`config.mk`:
```
export PLATFORM = asap7
export DESIGN_NAME = pipe_stage_reg
export DESIGN_NICKNAME = d
export VERILOG_FILES = /design/src/rtl/pipe_stage_reg.sv
export SDC_FILE = /design/constraint.sdc
export NUM_CORES = 1
export LEC_CHECK = 0
export CAP_MARGIN = 15
export CORE_MARGIN = 2.5
export CORE_UTILIZATION = 55
export CORNER = WC
export CTS_CLUSTER_SIZE = 30
export DETAILED_ROUTE_END_ITERATION = 10
export DONT_BUFFER_PORTS = 1
export MAX_ROUTING_LAYER = M5
export PLACE_DENSITY = 0.73
export SKIP_LAST_GASP = 1
export SLEW_MARGIN = 30
export SYNTH_ARGS = -nofsm -noshare
export SYNTH_HDL_FRONTEND = slang
export SYNTH_SLANG_ARGS = --single-unit
```
`constraint.sdc`:
```
# times in ps, capacitances in fF
create_clock -name i_clk -period 520 [get_ports i_clk]
set_clock_uncertainty 10 [all_clocks]
set_input_delay 0 -clock i_clk [delete_from_list [all_inputs] [get_ports i_clk]]
set_output_delay 0 -clock i_clk [all_outputs]
set_load 10 [all_outputs]
```
`src/rtl/pipe_stage_reg.sv`:
```
// Handshaked pipeline stage register with an optional two-entry skid buffer,
// synchronous flush, control-bit masking and saturating stall/bubble counters.
module pipe_stage_reg #(
   parameter int DATA_W = 32,
   parameter int CTRL_W = 7,
   parameter int SKID   = 1,
   parameter int CNT_W  = 16
) (
   input  logic              i_clk,
   input  logic              i_reset,
   input  logic              i_in_valid,
   output logic              o_in_ready,
   input  logic [CTRL_W-1:0] i_in_ctrl,
   input  logic [DATA_W-1:0] i_in_data,
   output logic              o_out_valid,
   input  logic              i_out_ready,
   output logic [CTRL_W-1:0] o_out_ctrl,
   output logic [DATA_W-1:0] o_out_data,
   input  logic              i_flush,
   input  logic              i_cnt_clr,
   output logic [1:0]        o_occupancy,
   output logic [CNT_W-1:0]  o_stall_cnt,
   output logic [CNT_W-1:0]  o_bubble_cnt
);

   localparam logic [CNT_W-1:0] CNT_ONE = {{(CNT_W-1){1'b0}}, 1'b1};

   logic              r_main_valid, r_skid_valid;
   logic [CTRL_W-1:0] r_main_ctrl, r_skid_ctrl;
   logic [DATA_W-1:0] r_main_data, r_skid_data;
   logic [CNT_W-1:0]  r_stall_cnt, r_bubble_cnt;

   logic w_acc, w_pop, w_head_free, w_stall, w_bubble;

   // With the skid buffer, in_ready is registered state only, so the
   // downstream ready never reaches upstream combinationally.
   assign o_in_ready  = (SKID != 0) ? !r_skid_valid : (!r_main_valid | i_out_ready);
   assign w_acc       = i_in_valid & o_in_ready;
   assign w_pop       = r_main_valid & i_out_ready;
   assign w_head_free = !r_main_valid | i_out_ready;
   assign w_stall     = r_main_valid & !i_out_ready;
   assign w_bubble    = !r_main_valid & i_out_ready;

   assign o_out_valid = r_main_valid;
   assign o_out_ctrl  = r_main_valid ? r_main_ctrl : '0;
   assign o_out_data  = r_main_data;
   assign o_occupancy = {1'b0, r_main_valid} + {1'b0, r_skid_valid};
   assign o_stall_cnt  = r_stall_cnt;
   assign o_bubble_cnt = r_bubble_cnt;

   always_ff @(posedge i_clk or negedge i_reset) begin
      if (!i_reset) begin
         r_main_valid <= 1'b0;
         r_main_ctrl  <= '0;
         r_main_data  <= '0;
         r_skid_valid <= 1'b0;
         r_skid_ctrl  <= '0;
         r_skid_data  <= '0;
      end else if (i_flush) begin
         // Payload registers keep their contents; only the valids drop.
         r_main_valid <= 1'b0;
         r_skid_valid <= 1'b0;
      end else if (SKID != 0) begin
         if (r_skid_valid) begin
            if (w_pop) begin
               r_main_valid <= 1'b1;
               r_main_ctrl  <= r_skid_ctrl;
               r_main_data  <= r_skid_data;
               r_skid_valid <= 1'b0;
            end
         end else if (w_acc) begin
            if (w_head_free) begin
               r_main_valid <= 1'b1;
               r_main_ctrl  <= i_in_ctrl;
               r_main_data  <= i_in_data;
            end else begin
               r_skid_valid <= 1'b1;
               r_skid_ctrl  <= i_in_ctrl;
               r_skid_data  <= i_in_data;
            end
         end else if (w_pop) begin
            r_main_valid <= 1'b0;
         end
      end else begin
         if (w_acc) begin
            r_main_valid <= 1'b1;
            r_main_ctrl  <= i_in_ctrl;
            r_main_data  <= i_in_data;
         end else if (w_pop) begin
            r_main_valid <= 1'b0;
         end
      end
   end

   // Counters see pre-edge out_valid/out_ready, flush cycles included.
   always_ff @(posedge i_clk or negedge i_reset) begin
      if (!i_reset) begin
         r_stall_cnt  <= '0;
         r_bubble_cnt <= '0;
      end else if (i_cnt_clr) begin
         r_stall_cnt  <= '0;
         r_bubble_cnt <= '0;
      end else begin
         if (w_stall && !(&r_stall_cnt))
            r_stall_cnt <= r_stall_cnt + CNT_ONE;
         if (w_bubble && !(&r_bubble_cnt))
            r_bubble_cnt <= r_bubble_cnt + CNT_ONE;
      end
   end

endmodule

```
==> metrics.yaml, run 1 <==
core_area_um2: 144
fmax_ghz: 1.98
cp.required_ps: 604
leakage_nw: 1080
worstMarginPinSlew_ps: 199
syn_area_per_cell_um2: 0.149
initial_utilization_pct: 56.9
slew_headroom_pct: 38.0
p_sw_share_pct: 38.2
die-area_um2: 297
synth_cells: 552
synth_top_area_share_pct: 51.7
grtUsagem2_pct: 15.4
io_buffer_count: 0
setup_viol: 0
place_inst: 748
nNetsFinal: 975
wl_per_cell_um: 2.05
clock_path_buffers: 2
clk_pin_slew_ps: 44
fin_cells: 1022
p_per_area_mw_per_mm2: 4740
fp.dieW_um: 17.2
htree_levels: 3
io_pins: 120
clockRootBuffer: "BUFx4"
synth_area_leaders: "DFFASRHQNx1, AOI21x1, OA211x2"
yosysMostFrequentCell: "DFFASRHQNx1"
insertion_delay_ps: 98
cts_made_buffers: 9
rr_worst_depth: 6
drc_errors: 0
clockPowerShare_pct: 20.6
p_seq_share_pct: 45.3
grtUsagem4_pct: 3.20
pwr-share-comb_pct: 34.0
drive_above_1_share_pct: 41.4
critPathSlowestCell: "DFFASRHQNx1"
reg2reg_slack_ps: 15
grt_overflow_total: 0
cap_violations: 0
fillerInstances: 613
status: "complete, no violations"
period_share_pct: 97.1
power_switching_mw: 0.201
reg2reg_to: "r_skid_ctrl[0]$_DFFE_PN0P_"
finalSetupTns_ps: 0
synth_warnings: 1
cts_setup_buffers: 0
crit_start: "r_skid_valid$_DFF_PN0_"
syn_area_um2: 82.2
endpoint_kind: "flop"
rsz0062_at_grt: "false"
diodes: 0
grt_max_degree: 113
die_h_um: 17.2
synthArstFlopShare_pct: 100
place_hpwl_mm: 1.25
critPathLaunchType: "flop"
tritoncts: "built"
via_per_inst: 6.60
wl_mm: 2.09
grt_busiest_layer: "M2"
worstPathCellList: "BUFx6f > AND4x1 > BUFx5 > NOR2x1 > AO21x1 > BUFx2"
ys_seq_area_share_pct: 51.7
ys_seq_elements: 112
finalWeightedCongestion: 0.572
synth_flop_cell: "DFFASRHQNx1"
path_class: "flop to flop"
synth_common_cells: "DFFASRHQNx1, INVx1, NOR2x1, AOI21x1"
syn2layout_area_growth_pct: 35.1
clock_sinks: 112
hold_viol_final: 0
ctsHoldBuffers: 155
cpPeakStageDelay_ps: 111
hp-class: "input port to asynchronous set/reset pin"
num_rows: 44
grt_pass1_vias: 5687
cp_data_arrival_time_ps: 589
vias: 6746
period_minus_slack_ps: 505
ant_nets: 0
internal_power_mw: 0.324
cp_max_fo: 67
drt_iter0_drc: 157
holdWs_ps: 8.29
synth_area_leader_cell: "DFFASRHQNx1"
yosys.cell_types.count: 31
vdd_drop_max_mv: 1.82
reg2reg_from: "r_skid_valid$_DFF_PN0_"
grt_pass1_wl_mm: 2.93
drtPass1Iterations: 4
grtUsagem3_pct: 15.2
grt_usage_pct: 9.76
maxSlewViolCount: 0
==> logic make-up (layout without fill, tap and decap cells) <==
kind of cell / Yosys count / in the layout / synth area share, %
compound gates: 149 / 149 / 19.7
xor+xnor: 11 / 11 / 2.18
flops: 112 / 112 / 51.7
buf+inv: 110 / 381 / 7.52
simple gates: 169 / 169 / 18.9
other cells: 1 / 112 / 0.0532
==> sequential cells by signal, summed over array words and instances, names as in the netlist <==
signal,flops
r_skid_data,32
o_out_data,32
r_main_ctrl,7
r_skid_valid,1
o_out_valid,1
o_stall_cnt,16
r_skid_ctrl,7
o_bubble_cnt,16
==> critical path, delay by kind of cell, from the launching register on <==
family	cells	cell delay [ps]
flip-flops	1	111
AND/OR/NAND/NOR	2	117
buffers and inverters	3	201
AO/OA/AOI/OAI	1	38
==> stage by stage <==
| stage | power (mW) | utilization (%) | area, um2 | setup slack, ps |
|---|---|---|---|---|
| 3_5_place_dp | 0.381 | 62.0 | 89.4 | 54.9 |
| 4_1_cts | 0.509 | 71.2 | 103 | 23.4 |
| 2_1_floorplan | 0.368 | - | 87.0 | 5.30 |
| 3_3_place_gp | 0.378 | 61.8 | 89.1 | 57.0 |
| 5_1_grt | 0.542 | 76.9 | 111 | 4.49 |
| 6_report | 0.526 | 76.9 | 111 | 14.9 |
==> final cells by class <==
cell class	instances	area [um2]	share of cell area (%)
Timing Repair Buffer	293	22.6	20.4
Multi-Input combinational cell	329	33.5	30.2
Tap cell	88	2.57	2.31
Clock inverter	1	0.0875	0.0788
Tie cell	112	4.90	4.41
Inverter	73	3.21	2.89
Clock buffer	14	1.68	1.51
Sequential cell	112	42.5	38.2
==> worst max-delay path by stage <==
stage | to | cells past startpoint
final | r_skid_ctrl[0]$_DFFE_PN0P_ | 6
after detailed placement | r_skid_data[13]$_DFFE_PN0P_ | 4
after global routing | o_out_data[16]$_DFFE_PN0P_ | 6
after CTS | o_bubble_cnt[9]$_DFFE_PN0P_ | 6
after floorplan | o_out_data[26]$_DFFE_PN0P_ | 7
after global placement | r_skid_data[13]$_DFFE_PN0P_ | 4
==> power groups by stage <==
| stage | sequential, mW | clock, mW | combinational [mW] |
|---|---|---|---|
| 6_report | 0.239 | 0.109 | 0.179 |
| 5_1_grt | 0.240 | 0.115 | 0.186 |
| 4_1_cts | 0.237 | 0.109 | 0.162 |
| 3_5_place_dp | 0.242 | 0 | 0.139 |
| 3_3_place_gp | 0.241 | 0 | 0.136 |
| 2_1_floorplan | 0.239 | 0 | 0.130 |
==> cell usage in the layout, fill, tap and decap left out <==
cell | synthesis | layout
AO21x1 | 45 | 45
BUFx10 | 0 | 3
TIEHIx1 | 1 | 112
INVx1 | 72 | 72
BUFx4 | 0 | 9
XOR2x2 | 1 | 1
OA211x2 | 43 | 43
OR3x1 | 17 | 17
OR5x1 | 7 | 7
OR4x2 | 2 | 2
INVx2 | 1 | 1
OA21x2 | 6 | 6
AOI21x1 | 46 | 46
NAND2x1 | 45 | 45
XNOR2x2 | 8 | 8
OR4x1 | 10 | 10
NOR3x1 | 3 | 3
AND4x1 | 3 | 3
AND3x1 | 10 | 10
BUFx5 | 1 | 3
NOR2x1 | 52 | 52
BUFx8 | 0 | 2
AND2x2 | 12 | 12
AND5x1 | 2 | 2
BUFx2 | 30 | 285
OR2x2 | 5 | 5
AOI211x1 | 3 | 3
OR3x2 | 1 | 1
INVx4 | 0 | 1
XNOR2x1 | 2 | 2
BUFx6f | 2 | 3
OAI21x1 | 6 | 6
BUFx24 | 0 | 2
DFFASRHQNx1 | 112 | 112
==> per-layer routing <==
layer	vias to the layer above	routed length, um	part of all wire [%]
M6	0	0	0
M4	91	231	11
M1	2471	-	-
M2	3698	659	31
M5	0	104	5.0
M7	-	0	0
M3	486	1100	52
Note: power is estimated with default switching activity, not from simulation.
==> run 2, diff against run 1 <==
Settings changed: ABC_AREA from default to 1.
==> run 2 against run 1 <==
Against the previous run:
- first-iteration DRC count is 7.0% higher
- largest power group unchanged
- design area is 9.5% higher
- register-to-register slack better by 25 ps
- global-route usage is 0.11 points lower
- non-clock buffer count is 1 higher
- die area is 8.1% higher
- worst setup slack better by 25 ps
- via count is 7.6% higher
- critical path depth is 2 higher
- power is 9.8% higher
- sequential share of layout area is 3.3 points lower
- combinational power is 25% higher
- highest routed layer unchanged
==> metrics.yaml, run 2 <==
clockRootBuffer: "BUFx4"
cp.required_ps: 586  # -18 ps
insertion_delay_ps: 102  # +4 ps
hold_viol_final: 0  # unchanged
p_per_area_mw_per_mm2: 4750  # +0.26%
synthArstFlopShare_pct: 100  # unchanged
critPathSlowestCell: "DFFASRHQNx1"
utilization_pct: 74.5  # -2.4 points
final_cell_mix: "BUFx2, NOR2x1, AO21x1"
grt_usage_pct: 9.65  # -0.11 points
clock_path_buffers: 2  # unchanged
synth_comb_area_leader: "simple AND/OR/NAND/NOR gates"
critPathLaunchType: "flop"
fillerInstances: 741  # +21%
fmax_ghz: 2.08  # +5.2%
drtPass1Iterations: 4  # unchanged
diodes: 0  # unchanged
reg2reg_from: "o_bubble_cnt[0]$_DFFE_PN0P_"
worstMarginPinSlew_ps: 219  # +20.5 ps
htree_levels: 3  # unchanged
synth_flop_cell: "DFFASRHQNx1"
hp-class: "input port to flop"
endpoint: "o_bubble_cnt[4]$_DFFE_PN0P_"
drt-m2-wl_um: 731  # +11%
syn2layout_area_growth_pct: 32.7
rsz0062_at_grt: "false"
maxSlewViolCount: 0  # unchanged
synth_top_area_share_pct: 46.4  # -5.3 points
die_h_um: 17.9  # +4.0%
reg2reg_slack_ps: 40  # +25 ps
synth_area_leader_cell: "DFFASRHQNx1"
wl_mm: 2.20  # +5.0%
grt_pass1_vias: 6458  # +14%
dr_wl_m4_um: 254  # +10%
finalSetupTns_ps: 0  # unchanged
fp.dieW_um: 17.9  # +4.0%
cpPeakStageDelay_ps: 124  # +13 ps
p_sw_share_pct: 39.7  # +1.5 points
clock_sinks: 112  # unchanged
synth_common_cells: "NOR2x1, AO21x1, DFFASRHQNx1, INVx1, NAND2x1"
synthAdderAreaFrac_pct: 0  # unchanged
cts_made_buffers: 9  # unchanged
cp_data_arrival_time_ps: 546  # -43 ps
crit_start: "o_bubble_cnt[0]$_DFFE_PN0P_"
synth-xor-area-share_pct: 1.75  # -0.43 points
ys_seq_elements: 112  # unchanged
die-area_um2: 321  # +8.1%
yosysMostFrequentCell: "NOR2x1"
place_ws_ps: 62.5  # +7.61 ps
grt_pass1_wl_mm: 3.17  # +8.1%
ys_seq_area_share_pct: 46.4  # -5.3 points
period_minus_slack_ps: 480  # -24.9 ps
yosys.cell_types.count: 25  # -19%
clockPowerShare_pct: 19.2  # -1.4 points
grt_overflow_total: 0  # unchanged
ant_nets: 0  # unchanged
topRoutingLayerUsed: "M5"
synth_warnings: 1  # unchanged
clk_pin_slew_ps: 48  # +3 ps
io_buffer_count: 0  # unchanged
wl_per_cell_um: 1.90  # -7.3%
synth_compound_area_share_pct: 18.4  # -1.2 points
synth_area_leaders: "DFFASRHQNx1, NOR2x1, AO21x1"
num_rows: 47  # +6.8%
synthSimpleGateAreaFrac_pct: 26.7  # +7.8 points
setup_viol: 0  # unchanged
worstPathCellList: "NOR2x2 > NAND2x2 > NOR2x2 > AOI21x1 > BUFx3 > NAND2x1 > AOI21x1 > BUFx2"
slew_headroom_pct: 31.6  # -6.4 points
path_class: "flop to flop"
cts_setup_buffers: 0  # unchanged
via_per_inst: 6.27  # -5.0%
endpoint_kind: "flop"
nNetsFinal: 1103  # +13%
rr_worst_depth: 8  # +2
syn_area_per_cell_um2: 0.136  # -8.7%
ctsHoldBuffers: 179  # +15%
reg2reg_to: "o_bubble_cnt[4]$_DFFE_PN0P_"
cp_max_fo: 7  # -90%
tritoncts: "built"
dr_wl_m3_mm: 1.13  # +2.9%
pwr-share-comb_pct: 38.5  # +4.5 points
grt_max_degree: 113  # unchanged
cap_violations: 0  # unchanged
power_switching_mw: 0.229  # +14%
drive_above_1_share_pct: 33.2  # -8.2 points
syn_area_um2: 91.6  # +11%
place_hpwl_mm: 1.33  # +6.3%
vias: 7258  # +7.6%
core_area_um2: 163  # +13%
internal_power_mw: 0.347  # +7.2%
vdd_drop_max_mv: 1.85  # +1.5%
drc_errors: 0  # unchanged
status: "complete, no violations"
final_common_cell: "BUFx2"
drt_iter0_drc: 168  # +7.0%
p_seq_share_pct: 42.2  # -3.1 points
finalWeightedCongestion: 0.595  # +3.9%
io_pins: 120  # unchanged
leakage_nw: 1180  # +9.1%
initial_utilization_pct: 56.2  # -0.76 points
synth_cells: 674  # +22%
period_share_pct: 92.4  # -4.8 points
layout_setup_ws_ps: 39.8  # +24.9 ps
==> run 2: worst min path at each step <==
stage,depth (start not counted),startpoint,endpoint,slack (ps)
CTS,2,i_in_valid,r_skid_valid$_DFF_PN0_,-82
finish,6,i_flush,o_out_valid$_DFFE_PN0P_,4
detailed placement,0,i_reset,o_out_data[0]$_DFFE_PN0P_,-34
global placement,0,i_reset,o_out_data[0]$_DFFE_PN0P_,-34
global route,6,i_flush,o_out_valid$_DFFE_PN0P_,4
floorplan,0,i_reset,o_bubble_cnt[0]$_DFFE_PN0P_,-38
==> run 2: cells by family (layout without fill, tap and decap cells) <==
kind of cell           count (synthesis)  after routing
buffers and inverters                110            388
XOR/XNOR                              10             10
flip-flops                           112            112
other                                  1            112
AO/OA/AOI/OAI                        176            176
AND/OR/NAND/NOR                      265            265
==> run 2: cell type report <==
class	instances	area, um2	share of cell area (%)
Tie cell	112	4.90	4.03
Multi-Input combinational cell	451	43.0	35.3
Sequential cell	112	42.5	34.9
Tap cell	94	2.74	2.26
Clock buffer	12	1.40	1.15
Timing Repair Buffer	294	23.0	19.0
Clock inverter	4	0.612	0.504
Inverter	78	3.46	2.84
==> run 2: metal layers <==
layer | track usage [%] | vias to the layer above
M4 | 3.53 | 77
M1 | - | 2761
M3 | 15.1 | 490
M5 | 1.90 | 0
M7 | - | -
M2 | 15.5 | 3930
M6 | - | 0
==> run 2: worst max-delay path: cells and delay by family (launching register included) <==
kind,cells,cell delay [ps]
AND/OR/NAND/NOR,4,158
flip-flops,1,124
AO/OA/AOI/OAI,2,75
buffers and inverters,2,86
==> run 2: power by group through the flow <==
stage          combinational [mW]  clock (mW)  sequential (mW)
3_5_place_dp                0.158           0            0.248
2_1_floorplan               0.150           0            0.244
5_1_grt                     0.231       0.117            0.246
4_1_cts                     0.203       0.112            0.243
6_report                    0.223       0.111            0.244
3_3_place_gp                0.157           0            0.246
==> run 2: per-stage QoR <==
| step | hold WS [ps] | instances | area, um2 | power [mW] |
|---|---|---|---|---|
| finish | 4.09 | 1157 | 122 | 0.578 |
| global route | 4.01 | 1157 | 122 | 0.595 |
| CTS | -81.9 | 1067 | 114 | 0.558 |
| detailed placement | -34.0 | 872 | 98.5 | 0.406 |
| global placement | -33.8 | 872 | 98.5 | 0.403 |
| floorplan | -38.2 | 785 | 96.4 | 0.395 |
==> run 3, diff against run 2 <==
Settings changed: CORE_ASPECT_RATIO from default to 1.4.
==> run 3 against run 2 <==
Against the previous run:
- sequential share of layout area hardly changed
- design area increased by 0.11%
- worst setup slack got worse by 6.4 ps
- routed wire length up 1.0%
- hold slack lost 1.3 ps
- power decreased by 0.73%
- maximum frequency shrank 1.3%
- register-to-register slack got worse by 6 ps
- core utilization is 0.96 points higher
- non-clock buffer count down 2
- critical path depth stayed put
==> metrics.yaml, run 3 (synthesis gave the netlist of run 2 again) <==
utilization_pct: 75.5  # +0.96 points
cap_violations: 0  # unchanged
final_cell_area_um2: 122  # +0.11%
hold_viol_final: 0  # unchanged
drt_iter0_drc: 182  # +8.3%
hold_start: "i_flush"
final_cell_mix: "BUFx2, NOR2x1, AO21x1"
setup_viol: 0  # unchanged
p_sw_share_pct: 39.8  # +0.11 points
cp.required_ps: 589  # +3 ps
grt_max_degree: 113  # unchanged
period_minus_slack_ps: 487  # +6.42 ps
core_area_um2: 161  # -1.2%
syn2layout_area_growth_pct: 32.9
grt_pass1_vias: 6485  # +0.42%
clk_pin_slew_ps: 48  # about the same
cpPeakStageDelay_ps: 125  # about the same
grt_usage_pct: 9.78  # +0.13 points
via_per_inst: 6.09  # -2.9%
critPathLaunchType: "flop"
finalSetupTns_ps: 0  # unchanged
power_switching_mw: 0.228  # -0.45%
place_hpwl_mm: 1.40  # +4.7%
reg2reg_from: "o_bubble_cnt[0]$_DFFE_PN0P_"
critPathSlowestCell: "DFFASRHQNx1"
internal_power_mw: 0.344  # -0.92%
clock_sinks: 112  # unchanged
hp-class: "input port to flop"
period_share_pct: 93.6  # +1.2 points
clockRootBuffer: "BUFx4"
fmax_ghz: 2.05  # -1.3%
initial_utilization_pct: 56.8  # +0.67 points
slew_headroom_pct: 38.4  # +6.9 points
nNetsFinal: 1101  # -0.18%
wl_per_cell_um: 1.89  # -0.21%
diodes: 0  # unchanged
insertion_delay_ps: 100  # -2 ps
path_class: "flop to flop"
fin_cells: 1171  # +1.2%
cts_made_buffers: 9  # unchanged
place_ws_ps: 54.4  # -8.15 ps
critPathBufInv: 2  # unchanged
io_pins: 120  # unchanged
status: "complete, no violations"
cp_data_arrival_time_ps: 555  # +9 ps
die_h_um: 20.3  # +13%
pwr-share-comb_pct: 38.9  # +0.4 points
endpoint_kind: "flop"
p_per_area_mw_per_mm2: 4710  # -0.84%
wl_mm: 2.22  # +1.0%
drc_errors: 0  # unchanged
grt_pass1_wl_mm: 3.20  # +0.98%
place_inst: 892  # +2.3%
clock_path_buffers: 2  # unchanged
worstPathCellList: "NOR2x2 > NAND2x2 > NOR2x2 > AOI21x1 > BUFx2 > OAI21x1 > AOI21x1 > BUFx2"
rsz0062_at_grt: "false"
grt_overflow_total: 0  # unchanged
layout_setup_ws_ps: 33.3  # -6.42 ps
finalWeightedCongestion: 0.583  # -2.0%
cp_max_fo: 7  # unchanged
htree_levels: 3  # unchanged
die-area_um2: 322  # +0.57%
worstMarginPinSlew_ps: 197  # -21.9 ps
cp_top_family: "simple AND/OR/NAND/NOR gates"
tritoncts: "built"
drive_above_1_share_pct: 33.1  # -0.13 points
placed_area_um2: 99.3  # +0.83%
p_seq_share_pct: 42.5  # +0.3 points
fp.dieW_um: 15.9  # -11%
ant_nets: 0  # unchanged
ctsHoldBuffers: 182  # +1.7%
crit_start: "o_bubble_cnt[0]$_DFFE_PN0P_"
power_mw: 0.574  # -0.73%
vdd_drop_max_mv: 3.16  # +71%
clockPowerShare_pct: 18.6  # -0.6 points
final_common_cell: "BUFx2"
vias: 7136  # -1.7%
holdWs_ps: 2.77  # -1.32 ps
maxSlewViolCount: 0  # unchanged
num_rows: 55  # +17%
leakage_nw: 1180  # -0.36%
cts_setup_buffers: 0  # unchanged
io_buffer_count: 0  # unchanged
drtPass1Iterations: 2  # -2
[run 3: changes by cell type in the layout (fill, tap and decap cells not counted), sizes merged]
cell,delta
BUF,-3
INV,+1
[run 3: worst paths after layout]
path | cells after the start | to | slack (ps)
setup / recovery | 8 | o_bubble_cnt[9]$_DFFE_PN0P_ | 33
hold / removal | 6 | o_out_valid$_DFFE_PN0P_ | 3
setup reg to reg | 8 | o_bubble_cnt[9]$_DFFE_PN0P_ | 33
hold reg to reg | 2 | o_out_data[10]$_DFFE_PN0P_ | 104
max in group asynchronous | 8 | o_bubble_cnt[3]$_DFFE_PN0P_ | 332
min in group asynchronous | 6 | r_skid_data[23]$_DFFE_PN0P_ | 5
[run 3: layout make-up]
type,count,area [um2]
fill,753,39.5
tie,112,4.90
clock inverter,5,0.671
sequential,112,42.5
timing repair buffer,292,22.8
inverter,78,3.46
clock buffer,11,1.27
multi-input combinational,451,43.0
tap,110,3.21
[run 3: metal layers]
layer | GRT usage (%) | vias to the layer above | routed length, um
M7 | - | - | 0
M6 | - | 0 | 0
M5 | 2.73 | 0 | 83
M4 | 2.79 | 81 | 245
M3 | 16.0 | 445 | 1180
M2 | 14.9 | 3853 | 709
M1 | - | 2757 | -
[run 3: worst register-to-register path, delay by kind of cell, from the launching register on]
kind / cells / stage delay (ps)
buffers and inverters: 2 / 92
and+or+nand+nor: 3 / 139
DFF: 1 / 125
AOI/OAI and AO/OA: 3 / 99
[run 3: power by group through the flow]
| stage | clock, mW | sequential, mW | combinational [mW] |
|---|---|---|---|
| 2_1_floorplan | 0 | 0.244 | 0.150 |
| 3_3_place_gp | 0 | 0.246 | 0.157 |
| 3_5_place_dp | 0 | 0.247 | 0.159 |
| 4_1_cts | 0.108 | 0.243 | 0.205 |
| 5_1_grt | 0.114 | 0.246 | 0.232 |
| 6_report | 0.107 | 0.244 | 0.223 |
